This design was run with modified .lib files in place of the original ASAP7 PDK's. Gate delays, capacitances and power were changed (see the excerpt below), so these are not the results of the original ASAP7. The PDK's .lef, .gds and wire RC files are unchanged.

## src/rtl/mips_pipe_pkg.sv

```systemverilog
// Shared types and per-stage constants for the MIPS pipeline-stage latches.
// Stage state encoding doubles as the occupancy count.
package mips_pipe_pkg;

   typedef enum logic [1:0] {
      ST_EMPTY = 2'd0,
      ST_ONE   = 2'd1,
      ST_FULL  = 2'd2
   } state_t;

   localparam int unsigned CTRL_W_IF_ID  = 1;
   localparam int unsigned CTRL_W_ID_EX  = 16;
   localparam int unsigned CTRL_W_EX_MEM = 6;
   localparam int unsigned CTRL_W_MEM_WB = 3;

   // All-zero control bundles decode as NOP: no memory write, no register-file write.
   localparam logic [CTRL_W_EX_MEM-1:0] CTRL_RST_EX_MEM = '0;
   localparam logic [CTRL_W_MEM_WB-1:0] CTRL_RST_MEM_WB = '0;

   function automatic logic [1:0] occ_of(input state_t s);
      return s;
   endfunction

endpackage

```

## src/rtl/pipe_stage_reg.sv

```systemverilog
// Payload register (data + control) with load enable and async active-low reset.
module pipe_stage_reg #(
   parameter int unsigned W = 48
) (
   input  logic         i_clk,
   input  logic         i_reset,
   input  logic         i_load,
   input  logic [W-1:0] i_d,
   output logic [W-1:0] o_q
);

   always_ff @(posedge i_clk or negedge i_reset) begin
      if (!i_reset)    o_q <= '0;
      else if (i_load) o_q <= i_d;
   end

endmodule

```

## src/rtl/pipe_stage_skid.sv

```systemverilog
// Pipeline-stage latch with valid/ready handshake, optional 2-entry skid buffer,
// debug single-step gate, flush-to-bubble, occupancy and saturating stall counter.
module pipe_stage_skid
   import mips_pipe_pkg::*;
#(
   parameter int unsigned        DATA_W   = 32,
   parameter int unsigned        CTRL_W   = 16,
   parameter logic [CTRL_W-1:0]  CTRL_RST = '0,
   parameter bit                 SKID     = 1'b1,
   parameter int unsigned        CNT_W    = 32
) (
   input  logic              i_clk,
   input  logic              i_reset,
   input  logic              i_step,
   input  logic              i_flush_latch,
   input  logic              i_valid,
   output logic              o_ready,
   input  logic [DATA_W-1:0] i_data,
   input  logic [CTRL_W-1:0] i_ctrl,
   output logic              o_valid,
   input  logic              i_ready,
   output logic [DATA_W-1:0] o_data,
   output logic [CTRL_W-1:0] o_ctrl,
   output logic [1:0]        o_occupancy,
   output logic [CNT_W-1:0]  o_stall_cnt
);

   localparam int unsigned W = DATA_W + CTRL_W;

   state_t             state_q, state_d;
   logic               run_q;
   logic               in_fire, out_fire;
   logic               load_main, sel_skid;
   logic [W-1:0]       main_q, main_d, skid_q;
   logic [CNT_W-1:0]   stall_q;

   assign o_valid  = (state_q != ST_EMPTY);
   assign in_fire  = i_valid & o_ready;
   assign out_fire = o_valid & i_ready & i_step;

   // run_q keeps o_ready low while reset is held and for the release cycle.
   generate
      if (SKID) begin : g_skid
         logic load_skid;
         assign o_ready   = i_step & run_q & (state_q != ST_FULL);
         assign load_skid = i_step & ~i_flush_latch & (state_q == ST_ONE) & in_fire & ~out_fire;
         pipe_stage_reg #(.W(W)) u_skid (
            .i_clk  (i_clk),
            .i_reset(i_reset),
            .i_load (load_skid),
            .i_d    ({i_ctrl, i_data}),
            .o_q    (skid_q)
         );
      end else begin : g_noskid
         assign o_ready = i_step & run_q & (~o_valid | i_ready);
         assign skid_q  = '0;
      end
   endgenerate

   always_comb begin
      state_d   = state_q;
      load_main = 1'b0;
      sel_skid  = 1'b0;
      if (i_flush_latch) begin
         state_d = ST_EMPTY;
      end else if (i_step) begin
         case (state_q)
            ST_EMPTY: if (in_fire) begin
               state_d   = ST_ONE;
               load_main = 1'b1;
            end
            ST_ONE: begin
               if (in_fire && out_fire) load_main = 1'b1;
               else if (in_fire)        state_d   = ST_FULL;
               else if (out_fire)       state_d   = ST_EMPTY;
            end
            ST_FULL: if (out_fire) begin
               state_d   = ST_ONE;
               load_main = 1'b1;
               sel_skid  = 1'b1;
            end
            default: state_d = ST_EMPTY;
         endcase
      end
   end

   assign main_d = sel_skid ? skid_q : {i_ctrl, i_data};

   pipe_stage_reg #(.W(W)) u_main (
      .i_clk  (i_clk),
      .i_reset(i_reset),
      .i_load (load_main),
      .i_d    (main_d),
      .o_q    (main_q)
   );

   always_ff @(posedge i_clk or negedge i_reset) begin
      if (!i_reset) begin
         state_q <= ST_EMPTY;
         run_q   <= 1'b0;
         stall_q <= '0;
      end else begin
         state_q <= state_d;
         run_q   <= 1'b1;
         if (o_valid && !i_ready && i_step && stall_q != '1)
            stall_q <= stall_q + CNT_W'(1);
      end
   end

   assign o_data      = main_q[DATA_W-1:0];
   assign o_ctrl      = o_valid ? main_q[W-1:DATA_W] : CTRL_RST;
   assign o_occupancy = occ_of(state_q);
   assign o_stall_cnt = stall_q;

endmodule

```

## config.mk

```make
export PLATFORM = asap7
export DESIGN_NAME = pipe_stage_skid
export DESIGN_NICKNAME = d
export VERILOG_FILES = /design/src/rtl/mips_pipe_pkg.sv /design/src/rtl/pipe_stage_reg.sv /design/src/rtl/pipe_stage_skid.sv
export SDC_FILE = /design/constraint.sdc
export NUM_CORES = 1
export LEC_CHECK = 0
export BC_NLDM_LIB_FILES = /design/modified/asap7sc7p5t_AO_RVT_FF_nldm_211120.lib /design/modified/asap7sc7p5t_INVBUF_RVT_FF_nldm_220122.lib /design/modified/asap7sc7p5t_OA_RVT_FF_nldm_211120.lib /design/modified/asap7sc7p5t_SIMPLE_RVT_FF_nldm_211120.lib /design/modified/asap7sc7p5t_SEQ_RVT_FF_nldm_220123.lib
export BUFFER_PORTS_ARGS = -buffer_cell BUFx2_ASAP7_75t_R
export CORE_MARGIN = 1
export CORE_UTILIZATION = 57
export CORNER = BC
export CTS_CLUSTER_SIZE = 12
export DETAILED_ROUTE_END_ITERATION = 12
export PLACE_DENSITY = 0.82
export SKIP_LAST_GASP = 1
export SLEW_MARGIN = 30
export SYNTH_ARGS = -nofsm -noshare
export SYNTH_HDL_FRONTEND = slang
export SYNTH_SLANG_ARGS = --single-unit
```

## constraint.sdc

```tcl
# times in ps, capacitances in fF
create_clock -name i_clk -period 190 [get_ports i_clk]
set_input_delay 28.5 -clock i_clk [delete_from_list [all_inputs] [get_ports i_clk]]
set_output_delay 28.5 -clock i_clk [all_outputs]
set_load 2 [all_outputs]
```

## asap7_excerpts/config.mk

```make
# From asap7/config.mk (excerpt)
# The design's config.mk overrides what is set with ?=.
export DONT_USE_CELLS          = *x1p*_ASAP7* *xp*_ASAP7*
export DONT_USE_CELLS          += SDF* ICG*
export IO_PLACER_H             ?= M4
export IO_PLACER_V             ?= M5
export PLACE_DENSITY ?= 0.60
export MIN_ROUTING_LAYER       ?= M2
export MIN_CLK_ROUTING_LAYER   ?= M4
export MAX_ROUTING_LAYER       ?= M7
```

## asap7_excerpts/tech.lef

```lef
# From asap7/lef/asap7_tech_1x_201209.lef (excerpt)
LAYER M2
  TYPE ROUTING ;
  DIRECTION HORIZONTAL ;
  WIDTH 0.018 ;
  PITCH 0.045 0.036 ;
END M2
LAYER M3
  TYPE ROUTING ;
  DIRECTION VERTICAL ;
  PITCH 0.036 ;
  WIDTH 0.018 ;
END M3
LAYER M4
  TYPE ROUTING ;
  DIRECTION HORIZONTAL ;
  PITCH 0.048 ;
  WIDTH 0.024 ;
END M4
LAYER M5
  TYPE ROUTING ;
  DIRECTION VERTICAL ;
  PITCH 0.048 ;
  WIDTH 0.024 ;
END M5
LAYER M6
  TYPE ROUTING ;
  DIRECTION HORIZONTAL ;
  PITCH 0.064 ;
  WIDTH 0.032 ;
END M6
LAYER M7
  TYPE ROUTING ;
  DIRECTION VERTICAL ;
  PITCH 0.064 ;
  WIDTH 0.032 ;
  TYPE ROUTING ;
  DIRECTION VERTICAL ;
END M7
# From asap7/lef/asap7sc7p5t_28_R_1x_220121a.lef (excerpt)
SITE asap7sc7p5t
  CLASS CORE ;
  SIZE 0.054 BY 0.270 ;
END asap7sc7p5t
```

## asap7_excerpts/setRC.tcl

```tcl
# From asap7/setRC.tcl (excerpt)
# kohm/um and fF/um, for estimates until the routed wires are extracted.
set_layer_rc -layer M2 -resistance 4.62311E-02 -capacitance 1.84542E-01
set_layer_rc -layer M3 -resistance 3.63251E-02 -capacitance 1.53955E-01
set_layer_rc -layer M4 -resistance 2.03083E-02 -capacitance 1.89434E-01
set_layer_rc -layer M5 -resistance 1.93005E-02 -capacitance 1.71593E-01
set_layer_rc -layer M6 -resistance 1.18619E-02 -capacitance 1.76146E-01
set_layer_rc -layer M7 -resistance 1.25311E-02 -capacitance 1.47030E-01
set_wire_rc -signal -resistance 3.23151E-02 -capacitance 1.73323E-01
set_wire_rc -clock -resistance 5.13971E-02 -capacitance 1.44549E-01
```

## asap7_excerpts/modified/cells.lib

```liberty
/* Modified .lib (not the original ASAP7 values) */
/* Excerpt of the modified library that the flow read. Cells: for some kinds of gate, the type with
   the most instances after synthesis of run 1. It also covers part of the worst setup path after
   synthesis of run 1. Some of that path's arcs have their delay table, with only the index points
   near the path's slews and loads. The other tables are samples, cut to their first index points.
   Units and nominal conditions, the same in each file, are given once. Everything else is left out.
   */
/* /design/modified/asap7sc7p5t_AO_RVT_FF_nldm_211120.lib (modified) */
library (asap7sc7p5t_AO_RVT_FF_nldm_211120) {
  delay_model : table_lookup;
  capacitive_load_unit (1,ff);
  leakage_power_unit : "1pW";
  time_unit : "1ps";
  voltage_unit : "1V";
  nom_voltage : 0.77;
  lu_table_template (delay_template_7x7_x1) {
    variable_1 : input_net_transition;
    variable_2 : total_output_net_capacitance;
  }
  power_lut_template (power_template_7x7_x1) {
    variable_1 : input_transition_time;
    variable_2 : total_output_net_capacitance;
  }
  cell (AOI21x1_ASAP7_75t_R) {
    area : 0.11664;
    leakage_power () {
      value : 59.7865;
    }
    pin (Y) {
      direction : output;
      function : "(!A1 * !B) + (!A2 * !B)";
      timing () {
        related_pin : "A1";
        timing_sense : negative_unate;
        timing_type : combinational;
        cell_rise (delay_template_7x7_x1) {
          index_1 ("5, 10, 20");
          index_2 ("0.36, 0.72");
          values ( \
            "3.75993, 4.41275", \
            "4.35226, 5.078", \
            "5.16267, 5.99832" \
          );
        }
      }
      internal_power () {
        related_pin : "B";
        when : "(!A1 * !A2)";
        rise_power (power_template_7x7_x1) {
          index_1 ("5, 10, 20");
          index_2 ("0.36, 0.72, 1.44");
          values ( \
            "0.315056, 0.319695, 0.324515", \
            "0.309754, 0.312327, 0.316867", \
            "0.313872, 0.314792, 0.316444" \
          );
        }
      }
    }
    pin (A1) {
      direction : input;
      capacitance : 0.954638;
    }
    pin (A2) {
      direction : input;
      capacitance : 0.839123;
    }
    pin (B) {
      direction : input;
      capacitance : 0.956047;
    }
  }
}
/* /design/modified/asap7sc7p5t_INVBUF_RVT_FF_nldm_220122.lib (modified) */
library (asap7sc7p5t_INVBUF_RVT_FF_nldm_211120) {
  lu_table_template (delay_template_7x7_x1) {
    variable_1 : input_net_transition;
    variable_2 : total_output_net_capacitance;
  }
  cell (BUFx2_ASAP7_75t_R) {
    area : 0.0729;
    leakage_power () {
      value : 50.4476;
    }
    pin (Y) {
      direction : output;
      function : "A";
      timing () {
        related_pin : "A";
        timing_sense : positive_unate;
        timing_type : combinational;
        cell_fall (delay_template_7x7_x1) {
          index_1 ("5, 10, 20");
          index_2 ("1.44, 2.88, 5.76");
          values ( \
            "10.4482, 12.1723, 15.1484", \
            "11.7257, 13.4512, 16.4044", \
            "14.1637, 15.8959, 18.8513" \
          );
        }
      }
    }
    pin (A) {
      direction : input;
      capacitance : 0.398159;
    }
  }
  cell (BUFx3_ASAP7_75t_R) {
    area : 0.08748;
    pin (Y) {
      direction : output;
      function : "A";
      timing () {
        related_pin : "A";
        timing_sense : positive_unate;
        timing_type : combinational;
        cell_fall (delay_template_7x7_x1) {
          index_1 ("5, 10");
          index_2 ("1.44, 2.88, 5.76, 11.52");
          values ( \
            "9.49673, 10.7528, 12.8716, 16.6138", \
            "10.7556, 12.0126, 14.1261, 17.8698" \
          );
        }
      }
    }
    pin (A) {
      direction : input;
      capacitance : 0.478524;
    }
  }
  cell (INVx1_ASAP7_75t_R) {
    area : 0.04374;
    leakage_power () {
      value : 23.4837;
    }
    pin (Y) {
      direction : output;
      function : "!A";
      timing () {
        related_pin : "A";
        timing_sense : negative_unate;
        timing_type : combinational;
        cell_rise (delay_template_7x7_x1) {
          index_1 ("5, 10");
          index_2 ("0.72, 1.44");
          values ( \
            "4.22141, 5.82654", \
            "5.42272, 7.19338" \
          );
        }
      }
    }
    pin (A) {
      direction : input;
      capacitance : 0.69739;
    }
  }
}
/* /design/modified/asap7sc7p5t_OA_RVT_FF_nldm_211120.lib (modified) */
library (asap7sc7p5t_OA_RVT_FF_nldm_211120) {
  lu_table_template (delay_template_7x7_x1) {
    variable_1 : input_net_transition;
    variable_2 : total_output_net_capacitance;
  }
  cell (OA21x2_ASAP7_75t_R) {
    area : 0.10206;
    leakage_power () {
      value : 73.4037;
    }
    pin (Y) {
      direction : output;
      function : "(A1 * B) + (A2 * B)";
      timing () {
        related_pin : "A1";
        timing_sense : positive_unate;
        timing_type : combinational;
        cell_rise (delay_template_7x7_x1) {
          index_1 ("5, 10, 20");
          index_2 ("1.44, 2.88");
          values ( \
            "11.8351, 13.75", \
            "12.941, 14.8563", \
            "15.0612, 16.9568" \
          );
        }
      }
    }
    pin (A1) {
      direction : input;
      capacitance : 0.463768;
    }
    pin (A2) {
      direction : input;
      capacitance : 0.486368;
    }
    pin (B) {
      direction : input;
      capacitance : 0.477241;
    }
  }
}
/* /design/modified/asap7sc7p5t_SIMPLE_RVT_FF_nldm_211120.lib (modified) */
library (asap7sc7p5t_SIMPLE_RVT_FF_nldm_250407) {
  lu_table_template (delay_template_7x7) {
    variable_1 : input_net_transition;
    variable_2 : total_output_net_capacitance;
  }
  power_lut_template (power_template_7x7) {
    variable_1 : input_transition_time;
    variable_2 : total_output_net_capacitance;
  }
  cell (AND2x2_ASAP7_75t_R) {
    area : 0.08748;
    cell_leakage_power : 81.3367;
    leakage_power () {
      value : 81.3367;
    }
    pin (Y) {
      direction : output;
      function : "(A * B)";
      timing () {
        related_pin : "A";
        timing_sense : positive_unate;
        timing_type : combinational;
        cell_rise (delay_template_7x7) {
          index_1 ("5, 10, 20");
          index_2 ("1.44, 2.88, 5.76");
          values ( \
            "12.021, 14.0794, 17.6301", \
            "12.8234, 14.8798, 18.4258", \
            "14.2554, 16.3227, 19.8792" \
          );
        }
      }
    }
    pin (A) {
      direction : input;
      capacitance : 0.497664;
    }
    pin (B) {
      direction : input;
      capacitance : 0.50777;
    }
  }
  cell (NAND2x1_ASAP7_75t_R) {
    area : 0.08748;
    cell_leakage_power : 64.2601;
    leakage_power () {
      value : 64.2601;
    }
    pin (Y) {
      direction : output;
      function : "(!A) + (!B)";
      timing () {
        related_pin : "A";
        timing_sense : negative_unate;
        timing_type : combinational;
        cell_rise (delay_template_7x7) {
          index_1 ("5, 10");
          index_2 ("0.72, 1.44");
          values ( \
            "7.67739, 9.65963", \
            "9.30004, 11.2941" \
          );
        }
      }
      internal_power () {
        related_pin : "B";
        rise_power (power_template_7x7) {
          index_1 ("5, 10");
          index_2 ("0.72, 1.44, 2.88");
          values ( \
            "0.199424, 0.218035, 0.235063", \
            "0.181886, 0.198033, 0.216814" \
          );
        }
      }
    }
    pin (A) {
      direction : input;
      capacitance : 1.13293;
    }
    pin (B) {
      direction : input;
      capacitance : 1.13458;
    }
  }
  cell (NOR2x1_ASAP7_75t_R) {
    area : 0.08748;
    cell_leakage_power : 33.4872;
    leakage_power () {
      value : 33.4872;
    }
    pin (Y) {
      direction : output;
      function : "(!A * !B)";
      timing () {
        related_pin : "A";
        timing_sense : negative_unate;
        timing_type : combinational;
        cell_rise (delay_template_7x7) {
          index_1 ("5, 10");
          index_2 ("0.72, 1.44, 2.88");
          values ( \
            "3.77544, 4.82658, 6.88248", \
            "4.45359, 5.53828, 7.60447" \
          );
        }
      }
    }
    pin (A) {
      direction : input;
      capacitance : 1.08944;
    }
    pin (B) {
      direction : input;
      capacitance : 1.10419;
    }
  }
  cell (OR2x2_ASAP7_75t_R) {
    area : 0.08748;
    pin (Y) {
      direction : output;
      function : "(A) + (B)";
      timing () {
        related_pin : "A";
        timing_sense : positive_unate;
        timing_type : combinational;
        cell_fall (delay_template_7x7) {
          index_1 ("10, 20");
          index_2 ("1.44, 2.88, 5.76");
          values ( \
            "14.9571, 17.0194, 20.4641", \
            "16.8344, 18.8976, 22.3384" \
          );
        }
      }
    }
    pin (A) {
      direction : input;
      capacitance : 0.447813;
    }
    pin (B) {
      direction : input;
      capacitance : 0.446193;
    }
  }
  cell (OR3x1_ASAP7_75t_R) {
    area : 0.08748;
    pin (Y) {
      direction : output;
      function : "(A) + (B) + (C)";
      timing () {
        related_pin : "C";
        timing_sense : positive_unate;
        timing_type : combinational;
        cell_fall (delay_template_7x7) {
          index_1 ("5, 10, 20");
          index_2 ("0.72, 1.44");
          values ( \
            "16.5884, 18.7448", \
            "17.3313, 19.4868", \
            "18.7616, 20.9072" \
          );
        }
      }
    }
    pin (A) {
      direction : input;
      capacitance : 0.509882;
    }
    pin (B) {
      direction : input;
      capacitance : 0.478286;
    }
    pin (C) {
      direction : input;
      capacitance : 0.504089;
    }
  }
  cell (OR4x1_ASAP7_75t_R) {
    area : 0.10206;
    cell_leakage_power : 50.5347;
    leakage_power () {
      value : 50.5347;
    }
    pin (Y) {
      direction : output;
      function : "(A) + (B) + (C) + (D)";
      timing () {
        related_pin : "D";
        timing_sense : positive_unate;
        timing_type : combinational;
        cell_fall (delay_template_7x7) {
          index_1 ("5, 10");
          index_2 ("0.72, 1.44, 2.88, 5.76");
          values ( \
            "21.401, 23.8183, 27.7722, 34.428", \
            "22.0688, 24.4843, 28.434, 35.0892" \
          );
        }
      }
    }
    pin (A) {
      direction : input;
      capacitance : 0.512405;
    }
    pin (B) {
      direction : input;
      capacitance : 0.478643;
    }
    pin (C) {
      direction : input;
      capacitance : 0.477621;
    }
    pin (D) {
      direction : input;
      capacitance : 0.491746;
    }
  }
  cell (TIEHIx1_ASAP7_75t_R) {
    area : 0.04374;
    cell_leakage_power : 0.475665;
    leakage_power () {
      value : 0.475665;
    }
    pin (H) {
      direction : output;
      function : "1";
    }
  }
  cell (XNOR2x2_ASAP7_75t_R) {
    area : 0.16038;
    cell_leakage_power : 120.405;
    leakage_power () {
      value : 120.405;
    }
    pin (Y) {
      direction : output;
      function : "(A * B) + (!A * !B)";
      timing () {
        related_pin : "B";
        timing_sense : non_unate;
        timing_type : combinational;
        cell_rise (delay_template_7x7) {
          index_1 ("5, 10");
          index_2 ("1.44, 2.88");
          values ( \
            "16.8327, 18.7194", \
            "18.0508, 19.9317" \
          );
        }
      }
    }
    pin (A) {
      direction : input;
      capacitance : 0.984838;
    }
    pin (B) {
      direction : input;
      capacitance : 0.923049;
    }
  }
}
/* /design/modified/asap7sc7p5t_SEQ_RVT_FF_nldm_220123.lib (modified) */
library (asap7sc7p5t_SEQ_RVT_FF_nldm_220123) {
  lu_table_template (delay_template_7x7) {
    variable_1 : input_net_transition;
    variable_2 : total_output_net_capacitance;
  }
  power_lut_template (passive_power_template_7x1) {
    variable_1 : input_transition_time;
  }
  cell (DFFASRHQNx1_ASAP7_75t_R) {
    area : 0.37908;
    leakage_power () {
      value : 190.671;
    }
    pin (QN) {
      direction : output;
      function : "IQN";
      timing () {
        related_pin : "CLK";
        timing_sense : non_unate;
        timing_type : rising_edge;
        cell_fall (delay_template_7x7) {
          index_1 ("5, 10");
          index_2 ("2.88, 5.76, 11.52");
          values ( \
            "32.7296, 39.4729, 50.348", \
            "33.8061, 40.5474, 51.4221" \
          );
        }
      }
    }
    pin (CLK) {
      direction : input;
      capacitance : 0.352206;
      internal_power () {
        when : "(!D * !RESETN * !SETN * !QN)";
        rise_power (passive_power_template_7x1) {
          index_1 ("5, 10");
          values ( \
            "0.224115, 0.220872" \
          );
        }
      }
    }
    pin (D) {
      direction : input;
      capacitance : 0.4364;
    }
    pin (RESETN) {
      direction : input;
      capacitance : 0.562036;
    }
    pin (SETN) {
      direction : input;
      capacitance : 0.815122;
    }
    ff (IQN,IQNN) {
      clear : "!SETN";
      clocked_on : "CLK";
      next_state : "!D";
      preset : "!RESETN";
    }
  }
}
```

Results with the modified .lib:
# Word-level counts from Yosys, hierarchy flattened
# Cells that the tools add are included.
[word_totals]
inputBits = 54
register_bits = 131
wordCells = 53
[op_classes]
n_bitwise = 11
mux = 19
addsub = 1
eq_ne = 8
reduce_logical = 9
[ops]
columns = ["operator", "count"]
rows = [
  ["2-to-1 mux 48 bit", 1],
  ["adder 32 x 1 -> 32 bit, second input constant", 1],
  ["inequality test 32 bit, second input constant", 1],
  ["2-to-1 mux 16 bit", 1],
  ["2-to-1 mux 2 bit", 7],
  ["AND 1 bit", 9],
  ["inequality test 3 bit, second input constant", 3],
  ["2-to-1 mux 1 bit", 8],
  ["one-hot mux 2 bit (3 select lines)", 1],
  ["AND reduction 5 bit", 1],
  ["logical AND 1 bit", 4],
  ["inequality test 4 bit, second input constant", 1],
  ["nonzero test 2 bit", 2],
  ["one-hot mux 1 bit (3 select lines)", 1],
  ["equality test 2 x 1 -> 1 bit, second input constant", 1],
  ["equality test 2 bit, second input constant", 1],
  ["zero test 2 bit", 1],
  ["inequality test 2 bit, second input constant", 1],
  ["NOT 1 bit", 2],
  ["zero test 1 bit", 1],
]

# Logic depth before layout (Yosys ltp)
# Gate-level depths: netlist of run 1.
[logic_depth]
depth_word = 9
mapped_depth = 9
depth_no_buf = 5

# By module
# A second synthesis of run 1 with hierarchy kept.
[hier_totals]
hier_cells = 735
hier_area_um2 = 102.439
[by_module_without_submodules]
columns = ["mod", "area_each_um2", "instances", "cells_per_inst"]
rows = [
  ["pipe_stage_reg", 31.245, 2, 204],
  ["pipe_stage_skid", 39.949, 1, 327],
]

# Least setup slack after synthesis of run 1
# Ideal clock, no wire load.
[synth_timing]
kind = "register to register"
start = "register stall_q[1], in the netlist o_stall_cnt[1]"
end = "register stall_q[18], in the netlist o_stall_cnt[18]"
required_time_ps = 179.8
arrival_time_ps = 156.9
stages_incl_launch_ff = 8
n_path_buf = 2
synth_period_minus_slack_ps = 167.1
slack_ps = 22.9
cell_sequence = "DFFASRHQNx1 OR4x1 BUFx2 OR2x2 BUFx3 OR4x1 OR3x1 XNOR2x2"
[synth_via]
elab_chain_len = 2
elab_cells_between_ends = 3
classes_between = "add/sub (1); eq/ne (1); reduce/logical (1)"
[synth_lines]
columns = ["element", "line", "text"]
rows = [
  ["start, declared", "pipe_stage_skid.sv:35", "logic [CNT_W-1:0] stall_q;"],
  ["start signal, assigned", "pipe_stage_skid.sv:106", "stall_q <= stall_q + CNT_W'(1);"],
  ["branches (longest 2 deep; another with adder 32 x 1 -> 32 bit)", "n/a", ""],
]
# Parallel ways; which one is timed is not known.
# A chain may end at the register's enable or synchronous reset.

# Worst setup path after layout of run 1
[layout_timing]
start = "register state_q[0], in the netlist o_occupancy[0]"
end = "register u_main.o_q[11]"
[layout_via]
elab_chain_len = 8
elab_cells_between_ends = 20
classes_between = "eq/ne (3); mux (10); bitwise (4); reduce/logical (3)"
[layout_lines]
columns = ["element", "line", "text"]
rows = [
  ["start, declared", "pipe_stage_skid.sv:30", "state_t state_q, state_d;"],
  ["start signal, assigned", "pipe_stage_skid.sv:103", "state_q <= state_d;"],
  ["inequality test 2 bit or nonzero test 2 bit (tied branches)", "pipe_stage_skid.sv:45, pipe_stage_skid.sv:37", ""],
  ["AND 1 bit, on equally long branches", "pipe_stage_skid.sv:45, pipe_stage_skid.sv:39", ""],
  ["AND 1 bit, on equally long branches", "pipe_stage_skid.sv:38, pipe_stage_skid.sv:39", ""],
  ["logical AND 1 bit or 2-to-1 mux 1 bit (tied branches)", "pipe_stage_skid.sv:73, pipe_stage_skid.sv:77", ""],
  ["2-to-1 mux 1 bit, on equally long branches", "pipe_stage_skid.sv:73, pipe_stage_skid.sv:67", ""],
  ["one-hot mux 1 bit (3 select lines) or 2-to-1 mux 1 bit (tied branches)", "pipe_stage_skid.sv:67, pipe_stage_skid.sv:66", ""],
  ["2-to-1 mux 1 bit, on equally long branches", "pipe_stage_skid.sv:66, pipe_stage_skid.sv:64", ""],
  ["2-to-1 mux 1 bit or 2-to-1 mux 48 bit (tied branches)", "pipe_stage_skid.sv:64, pipe_stage_skid.sv:87", ""],
  ["end signal, assigned", "pipe_stage_reg.sv:14", "else if (i_load) o_q <= i_d;"],
  ["end, declared", "pipe_stage_reg.sv:9", "output logic [W-1:0] o_q"],
]
# Parallel ways exist; a longest one is shown, timed or not.

# The excerpt's cells in the synthesized netlist of run 1
[synth_cell_usage]
columns = ["cell", "count", "total_area_um2"]
rows = [
  ["DFFASRHQNx1", 131, 49.659],
  ["NAND2x1", 98, 8.573],
  ["INVx1", 73, 3.193],
  ["BUFx2", 72, 5.249],
  ["OA21x2", 54, 5.511],
  ["AOI21x1", 53, 6.182],
  ["NOR2x1", 24, 2.100],
  ["OR4x1", 19, 1.939],
  ["XNOR2x2", 18, 2.887],
  ["OR3x1", 18, 1.575],
  ["AND2x2", 4, 0.350],
  ["OR2x2", 4, 0.350],
  ["BUFx3", 3, 0.262],
  ["TIEHIx1", 1, 0.044],
  ["other types (12)", 78, 9.550],
  ["total", 650, 97.424],
]

# Cell delays on the worst setup path before layout of run 1
# Ideal clock, no wire load.
[synth_path_start]
kind = "register to register"
launch_clock_arrival_ps = 0.0
[synth_arcs]
columns = ["cell", "pins", "edge_in_out", "in_slew_ps", "fanout", "load_fF", "cell_delay_ps", "out_arrival_ps"]
rows = [
  ["DFFASRHQNx1", "CLK to QN", "rise to fall", 0.0, 5, 3.17, 32.3, 32.3],
  ["OR4x1", "B to Y", "fall to fall", 19.7, 1, 0.40, 21.4, 53.7],
  ["BUFx2", "A to Y", "fall to fall", 6.9, 7, 4.60, 14.4, 68.2],
  ["OR2x2", "A to Y", "fall to fall", 11.3, 2, 0.97, 14.5, 82.7],
  ["BUFx3", "A to Y", "fall to fall", 5.8, 10, 5.26, 12.7, 95.4],
  ["OR4x1", "D to Y", "fall to fall", 9.3, 3, 2.35, 26.9, 122.3],
  ["OR3x1", "C to Y", "fall to fall", 15.2, 1, 0.84, 18.4, 140.7],
  ["XNOR2x2", "B to Y", "fall to rise", 7.7, 1, 0.44, 16.2, 156.9],
]
[synth_capture]
arrival_time_ps = 156.9
required_time_ps = 179.8
slack_ps = 22.9

Results with the modified .lib:
==> results.json, run 1 <==
{
  "startpoint_type": "register",
  "yosys.area.top_type": "DFFASRHQNx1",
  "num_io_pins": 138,
  "routed_wl_um": 1900,
  "yosys_warnings": 1,
  "place_area_um2": 112,
  "setup_viol": 0,
  "grt_setup_unrepaired": "no",
  "nFillCells": 840,
  "dpl.cell_count": 956,
  "wl_m2_um": 649,
  "route.detailed.drc": 0,
  "grt_pass1_wl_um": 3090,
  "p_total_mw": 2.57,
  "power.leakage_nw": 48.6,
  "critical_path_class": "register to register",
  "drv_cap": 0,
  "chipHeight_um": 15.1,
  "yosysSeqAreaShare_pct": 51.0,
  "dr.pass1.iters": 4,
  "fp.coreArea_um2": 169,
  "cts.clk_slew.worst_paths_ps": 7,
  "cp_data_arrival_time_ps": 207,
  "wl_m3_um": 975,
  "grt_pass1_vias": 6553,
  "min_path_type": "input port to register",
  "syn-cell-area_um2": 97.4,
  "post-place-ws_ps": 16.6,
  "dp_hpwl_um": 1350,
  "num_vias": 6813,
  "syn_to_final_growth_pct": 23.1,
  "clock_sinks": 131,
  "syn_area_per_cell_um2": 0.150,
  "drt-initial-drc-count": 166,
  "hold_slack_ps": 2.27,
  "ys_top_cells_by_area": "DFFASRHQNx1, NAND2x1, AOI21x1, OA211x2, OA21x2",
  "period_needed_ps": 178,
  "syn_inst": 650,
  "wl_m4_um": 197,
  "path_max_fanout": 68,
  "cts_setup_buffers": 0,
  "ys_seq_elements": 131,
  "die_x_um": 15.1,
  "setup_ws_ps": 12.1,
  "io_buffers": 137,
  "worst_clock_skew_ps": 2.60,
  "worst_pin_slew_ps": 98.9,
  "async_flop_share_pct": 100,
  "ys_types": 26,
  "cp_data_required_time_ps": 219,
  "final_core_util_pct": 71.1,
  "ir_drop_mv": 8.55,
  "initial_core_util_pct": 57.8,
  "rows": 48,
  "rrSetupSlack_ps": 12,
  "drive_above_1_share_pct": 38.5,
  "powerDensity_nw_per_um2": 21500,
  "maxSlewViolCount": 0,
  "worstSetupEndpointType": "register",
  "post_cts.resized_instances": 0,
  "gp_congestion": 0.608,
  "final_cell_area_um2": 120,
  "clkLatencyLatePin_ps": 40,
  "ys.flop_type": "DFFASRHQNx1",
  "multiInputGateArea_um2": 38.8,
  "hold_viol_final": 0,
  "layout.cells.non_filler": 1027,
  "cts-root-buf": "BUFx4",
  "grt_remaining_overflow": 0,
  "synth_top_area_share_pct": 51.0,
  "cts_htree_levels": 4,
  "status": "complete, no violations",
  "fin_crit_sh_pct": 93.6,
  "dieArea_um2": 227,
  "timing.fmax_ghz": 5.62,
  "cts_hold_buf": 8,
  "wl_per_cell_um": 1.85,
  "grt_max_degree": 69,
  "cts-buffers-inserted": 17,
  "cts_buffer_depth": 2,
  "cts_tree": "built",
  "ant_nets": 0,
  "diodes": 0,
  "fin_tns_setup_ps": 0,
  "fin_nets": 973,
  "gr-usage-all-layers_pct": 10.3,
  "seqCellArea_um2": 49.7,
  "slew_headroom_pct": 69.1,
  "viasPerCell": 6.63
}
flip-flops by register name, summed over array words and instances, names as in the netlist:
register / flops
run_q: 1
u_main.o_q: 48
o_stall_cnt: 32
g_skid.u_skid.o_q: 48
o_occupancy: 2
final timing paths:
check                           cells past startpoint           start               endpoint
min in group asynchronous                           3         i_reset         u_main.o_q[23]
worst max register to register                      5  o_occupancy[0]         u_main.o_q[11]
worst max-delay path                                5  o_occupancy[0]         u_main.o_q[11]
worst min register to register                      1   u_main.o_q[5]          u_main.o_q[5]
max in group asynchronous                           3         i_reset         u_main.o_q[36]
worst min-delay path                                2      i_data[25]  g_skid.u_skid.o_q[25]
cell families (layout without fill, tap and decap cells):
family                    after synthesis  after routing  synth area share (%)
other                                   1            132                0.0449
DFF                                   131            131                  51.0
and+or+nand+nor                       183            183                  17.4
AOI/OAI and AO/OA                     165            165                  19.1
buffers and inverters                 150            300                  9.23
xor gates and xnor gates               20             20                  3.32
metal layers:
metal	vias to the layer above	share of wire [%]	GRT usage, %
M1	2519	-	-
M2	3734	34	22.7
M3	466	51	20.7
M4	94	10	3.88
M5	0	3.9	3.42
M6	0	0	0
M7	-	0	0
synth_stat cells (2+ instances only):
master	count
DFFASRHQNx1	131
NOR3x1	5
OR2x2	4
XNOR2x2	18
OR4x1	19
OR5x1	7
NOR2x1	24
AO21x1	3
BUFx2	72
OA21x2	54
AND3x1	2
OA211x2	49
OAI21x1	3
BUFx6f	2
NAND2x1	98
XNOR2x1	2
OR3x1	18
INVx1	73
OR4x2	2
BUFx3	3
AND2x2	4
AOI21x1	53
placed cells by master (no fill, tap or decap), types with 24 or more instances in the layout:
cell type	netlist	layout
INVx1	73	76
OA211x2	49	49
TIEHIx1	1	132
NAND2x1	98	98
AOI21x1	53	53
DFFASRHQNx1	131	131
NOR2x1	24	24
OA21x2	54	54
BUFx2	72	183
power breakdown:
| part | leakage [nW] | internal, mW | switching, mW | total [mW] |
|---|---|---|---|---|
| combinational | 30.0 | 0.318 | 0.267 | 0.585 |
| clock | 2.49 | 0.748 | 0.297 | 1.05 |
| sequential | 16.2 | 0.802 | 0.140 | 0.942 |
critical path: stages, from the launching register on:
cell         delay [ps]
DFFASRHQNx1          37
INVx1                13
OR4x2                30
BUFx6f               20
OA211x2              32
AOI21x1               6
cell type report:
class / count / area share (%)
inverters: 73 / 2.66
well taps: 96 / 2.33
multi-input cells: 368 / 32.3
clock buffers: 26 / 3.76
tie cells: 132 / 4.82
repair buffers: 196 / 12.5
flip-flops and latches: 131 / 41.4
clock inverters: 5 / 0.207
Power figures use the tool's default switching activity.
==> inputs of run 2 (changes only) <==
--- a/config.mk
+++ b/config.mk
@@ -9,9 +9,9 @@
 export BUFFER_PORTS_ARGS = -buffer_cell BUFx2_ASAP7_75t_R
 export CORE_MARGIN = 1
-export CORE_UTILIZATION = 57
+export CORE_UTILIZATION = 51
 export CORNER = BC
 export CTS_CLUSTER_SIZE = 12
 export DETAILED_ROUTE_END_ITERATION = 12
-export PLACE_DENSITY = 0.82
+export PLACE_DENSITY = 0.78
 export SKIP_LAST_GASP = 1
 export SLEW_MARGIN = 30
==> constraint.sdc (replaced) <==
# times in ps, capacitances in fF
create_clock -name i_clk -period 151 [get_ports i_clk]
set_input_delay 22.65 -clock i_clk [delete_from_list [all_inputs] [get_ports i_clk]]
set_output_delay 22.65 -clock i_clk [all_outputs]
set_load 1 [all_outputs]
Results with the modified .lib:
==> run 2 against run 1 <==
  * The flow now finishes with violations (setup timing)
  * Clock skew hardly changed
  * Flip-flop and latch count stayed put
  * Cell count is 9.9% higher
  * Critical path type unchanged
  * Global-route usage is 0.59 points lower
  * Die area is 10% higher
  * Sequential share of layout area is 3.5 points lower
==> results.json, run 2 (synthesized netlist as in run 1, its figures left out) <==
{
  "num_vias": 7105,
  "final_cell_mix": "BUFx2, TIEHIx1, DFFASRHQNx1",
  "cts_htree_levels": 4,
  "initial_core_util_pct": 52.4,
  "dieArea_um2": 250,
  "timing.fmax_ghz": 6.57,
  "r2r_end": "g_skid.u_skid.o_q[1]",
  "diodes": 0,
  "grt_setup_unrepaired": "yes",
  "setup_ws_ps": -1.18,
  "hold-path-cell-count": 3,
  "worst_pin_slew_ps": 40.6,
  "fin_crit_sh_pct": 101,
  "drv_cap": 0,
  "dp_hpwl_um": 1400,
  "path_max_fanout": 14,
  "chipHeight_um": 15.8,
  "cts_tree": "built",
  "rows": 50,
  "nFillCells": 895,
  "startpoint_type": "register",
  "hold_path_end": "g_skid.u_skid.o_q[39]",
  "fin_nets": 1071,
  "power.leakage_nw": 58.6,
  "startpoint": "o_occupancy[1]",
  "hold_viol_final": 0,
  "critical_path_class": "register to register",
  "powerDensity_nw_per_um2": 25400,
  "drt-initial-drc-count": 154,
  "syn_to_final_growth_pct": 34.4,
  "cts_buffer_depth": 2,
  "cp_data_required_time_ps": 181,
  "ir_drop_mv": 9.58,
  "post-place-ws_ps": -1.29,
  "cts-root-buf": "BUFx4",
  "min_path_type": "input port to register",
  "period_needed_ps": 152,
  "num_io_pins": 138,
  "grt_remaining_overflow": 0,
  "layout_commonest_cell": "BUFx2",
  "place_area_um2": 119,
  "setup_viol": 7,
  "hold_start": "i_ctrl[7]",
  "regToRegStartpoint": "o_occupancy[1]",
  "maxSlewViolCount": 0,
  "gr-usage-all-layers_pct": 9.73,
  "final_cell_area_um2": 131,
  "wl_per_cell_um": 1.71,
  "worst_clock_skew_ps": 2.61,
  "rrSetupSlack_ps": -1,
  "dr.pass1.iters": 4,
  "die_x_um": 15.8,
  "route.detailed.drc": 0,
  "ant_nets": 0,
  "clkLatencyLatePin_ps": 41,
  "io_buffers": 137,
  "cts-buffers-inserted": 17,
  "grt_pass1_vias": 6664,
  "grt_max_degree": 32,
  "routed_wl_um": 1930,
  "cp_data_arrival_time_ps": 182,
  "ff2ff_path_depth": 7,
  "gp_congestion": 0.572,
  "cts.clk_slew.worst_paths_ps": 8,
  "drive_above_1_share_pct": 45.3,
  "viasPerCell": 6.29,
  "fp.coreArea_um2": 186,
  "grt_pass1_wl_um": 3150,
  "clock_sinks": 131,
  "violations": "setup timing",
  "slew_headroom_pct": 87.3,
  "worstSetupEndpointType": "register",
  "status": "finished with violations"
}
[run 2: through the flow]
step	instances	utilization (%)	hold WS (ps)	power, mW	TNS, ps
6_report	1129	70.4	3.11	3.32	-4.66
5_1_grt	1129	70.4	0.343	3.44	-110
4_1_cts	1111	68.9	2.15	3.31	-0.518
3_5_place_dp	1026	64.1	25.0	1.91	-1.29
3_3_place_gp	1026	64.1	25.0	1.90	0
2_1_floorplan	781	-	10.8	1.65	-85.9
[run 2: cell type report]
cell class | instances | area, um2 | share of cell area (%)
sequential | 131 | 49.7 | 37.9
multi-input combinational | 368 | 39.3 | 30.0
tie | 132 | 5.77 | 4.41
timing repair buffer | 294 | 25.1 | 19.2
clock buffer | 26 | 4.67 | 3.56
tap | 100 | 2.92 | 2.23
inverter | 73 | 3.21 | 2.45
clock inverter | 5 | 0.233 | 0.178
[run 2: worst max path at each step]
stage	endpoint	slack, ps
global placement	o_stall_cnt[31]	0.5
finish	g_skid.u_skid.o_q[1]	-1
CTS	o_ctrl[1]	-0.5
global route	g_skid.u_skid.o_q[45]	-4
floorplan	o_stall_cnt[31]	-12
detailed placement	o_stall_cnt[31]	-1
[run 2: what timing repair did]
item                                   4_1_cts  5_1_grt
cloned                                       0        1
setup buffers                                2       16
pin swaps                                    6        8
resized for setup                            2       19
hold buffers                                52        1
endpoints found under the hold margin       61        1
setup endpoints to repair                   23       63
[run 2: worst max-delay path: stages, from the launching register on]
cell	delay, ps
DFFASRHQNx1	33
INVx2	5
OR4x1	24
OR4x2	29
BUFx6f	13
BUFx12f	12
NAND2x1	8
OA21x2	12
[run 2: metal layers]
layer  vias up  wire length, um  track usage [%]
M2        3862              690             22.4
M6           0                0                0
M5           0               77             3.06
M7           -                0                0
M1        2714                -                -
M4          92              222             3.48
M3         437              941             19.0
[run 2: power breakdown]
group          switching (mW)  internal [mW]  total, mW
logic                   0.308          0.477      0.784
clock network           0.377          0.983       1.36
registers               0.167           1.01       1.18
==> inputs of run 3 (changes only) <==
Settings changed: RECOVER_POWER set to 25.
Results with the modified .lib:
==> run 3 against run 2 <==
  * Cell count did not move
  * Register-to-register slack barely moved
  * Critical path type unchanged
  * The flow still finishes with violations (setup timing)
  * Setup slack barely moved
==> results.json, run 3 (synthesized netlist as in run 1, its figures left out) <==
{
  "status": "finished with violations",
  "violations": "setup timing",
  "hold_start": "i_ctrl[7]",
  "grt_max_degree": 32,
  "cts_tree": "built",
  "cts.clk_slew.worst_paths_ps": 8,
  "clock_sinks": 131,
  "cts-buffers-inserted": 17,
  "slowest_delay_ps": 33,
  "rows": 50,
  "layout_commonest_cell": "BUFx2",
  "dp_hpwl_um": 1400,
  "clkLatencyLatePin_ps": 41,
  "cts_htree_levels": 4,
  "io_buffers": 137,
  "die_x_um": 15.8,
  "cts_buffer_depth": 2,
  "route.detailed.drc": 0,
  "startpoint_type": "register",
  "crit_family": "simple AND/OR/NAND/NOR gates",
  "powerDensity_nw_per_um2": 25400,
  "grt_pass1_wl_um": 3150,
  "final_cell_mix": "BUFx2, TIEHIx1, DFFASRHQNx1",
  "fin_crit_sh_pct": 101,
  "fin_tns_setup_ps": -4.67,
  "period_needed_ps": 152,
  "crit_chain": "INVx2 > OR4x1 > OR4x2 > BUFx6f > BUFx12f > NAND2x1 > OA21x2",
  "power.leakage_nw": 58.5,
  "regToRegStartpoint": "o_occupancy[1]",
  "hold_viol_final": 0,
  "maxSlewViolCount": 0,
  "cp_data_arrival_time_ps": 182,
  "ff2ff_path_depth": 7,
  "cp_slowest_cell": "DFFASRHQNx1",
  "r2r_end": "g_skid.u_skid.o_q[1]",
  "initial_core_util_pct": 52.4,
  "setup_ws_ps": -1.18,
  "drt-initial-drc-count": 154,
  "timing.fmax_ghz": 6.57,
  "num_vias": 7107,
  "fp.coreArea_um2": 186,
  "ant_nets": 0,
  "dieArea_um2": 250,
  "wl_per_cell_um": 1.71,
  "grt_setup_unrepaired": "yes",
  "syn_to_final_growth_pct": 34.3,
  "slew_headroom_pct": 78.6,
  "gp_congestion": 0.572,
  "worst_pin_slew_ps": 68.5,
  "critical_path_class": "register to register",
  "chipHeight_um": 15.8,
  "worstSetupEndpointType": "register",
  "cts-root-buf": "BUFx4",
  "hold-path-cell-count": 3,
  "cp_data_required_time_ps": 181,
  "drv_cap": 0,
  "fin_nets": 1071,
  "routed_wl_um": 1930,
  "ir_drop_mv": 9.58,
  "drive_above_1_share_pct": 45.3,
  "dr.pass1.iters": 4,
  "setup_viol": 7,
  "hold_path_end": "g_skid.u_skid.o_q[39]",
  "hold_slack_ps": 3.11,
  "diodes": 0,
  "nFillCells": 896,
  "num_io_pins": 138,
  "viasPerCell": 6.29,
  "grt_pass1_vias": 6664,
  "path_max_fanout": 14,
  "min_path_type": "input port to register",
  "crit_buf_inv": 3,
  "grt_remaining_overflow": 0,
  "gr-usage-all-layers_pct": 9.73,
  "worst_clock_skew_ps": 2.61,
  "rrSetupSlack_ps": -1
}
-- run 3: final cells by class --
class                           instances  area (um2)  area share (%)
Sequential cell                       131        49.7            38.0
Multi-Input combinational cell        368        39.3            30.1
Timing Repair Buffer                  294        25.0            19.1
Tie cell                              132        5.77            4.41
Clock buffer                           26        4.67            3.57
Inverter                               73        3.21            2.45
Tap cell                              100        2.92            2.23
Clock inverter                          5       0.233           0.178
-- run 3: worst max path at each step --
stage / startpoint / to / slack [ps] / cells past startpoint
2_1_floorplan: o_stall_cnt[12] / o_stall_cnt[31] / -12 / 7
3_3_place_gp: o_stall_cnt[15] / o_stall_cnt[31] / 0.5 / 5
3_5_place_dp: o_stall_cnt[15] / o_stall_cnt[31] / -1 / 5
4_1_cts: o_occupancy[1] / o_ctrl[1] / -0.5 / 4
5_1_grt: o_occupancy[1] / g_skid.u_skid.o_q[45] / -4 / 7
6_report: o_occupancy[1] / g_skid.u_skid.o_q[1] / -1 / 7
-- run 3: per-stage QoR --
step	instance area (um2)	power, mW	cells	util (%)	setup slack, ps
after floorplan	103	1.65	781	-	-12.5
final	131	3.32	1129	70.4	-1.18
after global routing	131	3.44	1129	70.4	-4.36
after global placement	119	1.90	1026	64.1	0.522
after CTS	128	3.31	1111	68.9	-0.518
after detailed placement	119	1.91	1026	64.1	-1.29
-- run 3: worst min-delay path: stages --
cell and delay (ps):
BUFx2 8, BUFx2 10, OA21x2 11
-- run 3: repair_timing --
item / in CTS / in global routing
gates cloned: 0 / 1
setup buffers: 2 / 16
hold buffers: 52 / 1
hold endpoints to repair: 61 / 1
setup endpoints to repair: 23 / 63
pin swaps: 6 / 8
gates resized for setup: 2 / 19
-- run 3: layer usage --
| layer | global-route usage [%] | vias to the layer above | wire length [um] |
|---|---|---|---|
| M1 | - | 2714 | - |
| M2 | 22.4 | 3861 | 690 |
| M3 | 19.0 | 440 | 940 |
| M4 | 3.48 | 92 | 223 |
| M5 | 3.06 | 0 | 77 |
| M6 | 0 | 0 | 0 |
| M7 | 0 | - | 0 |
-- run 3: where the power goes --
group / switching, mW / total (mW) / internal, mW
sequential: 0.167 / 1.18 / 1.01
clock: 0.377 / 1.36 / 0.983
combinational: 0.307 / 0.782 / 0.475
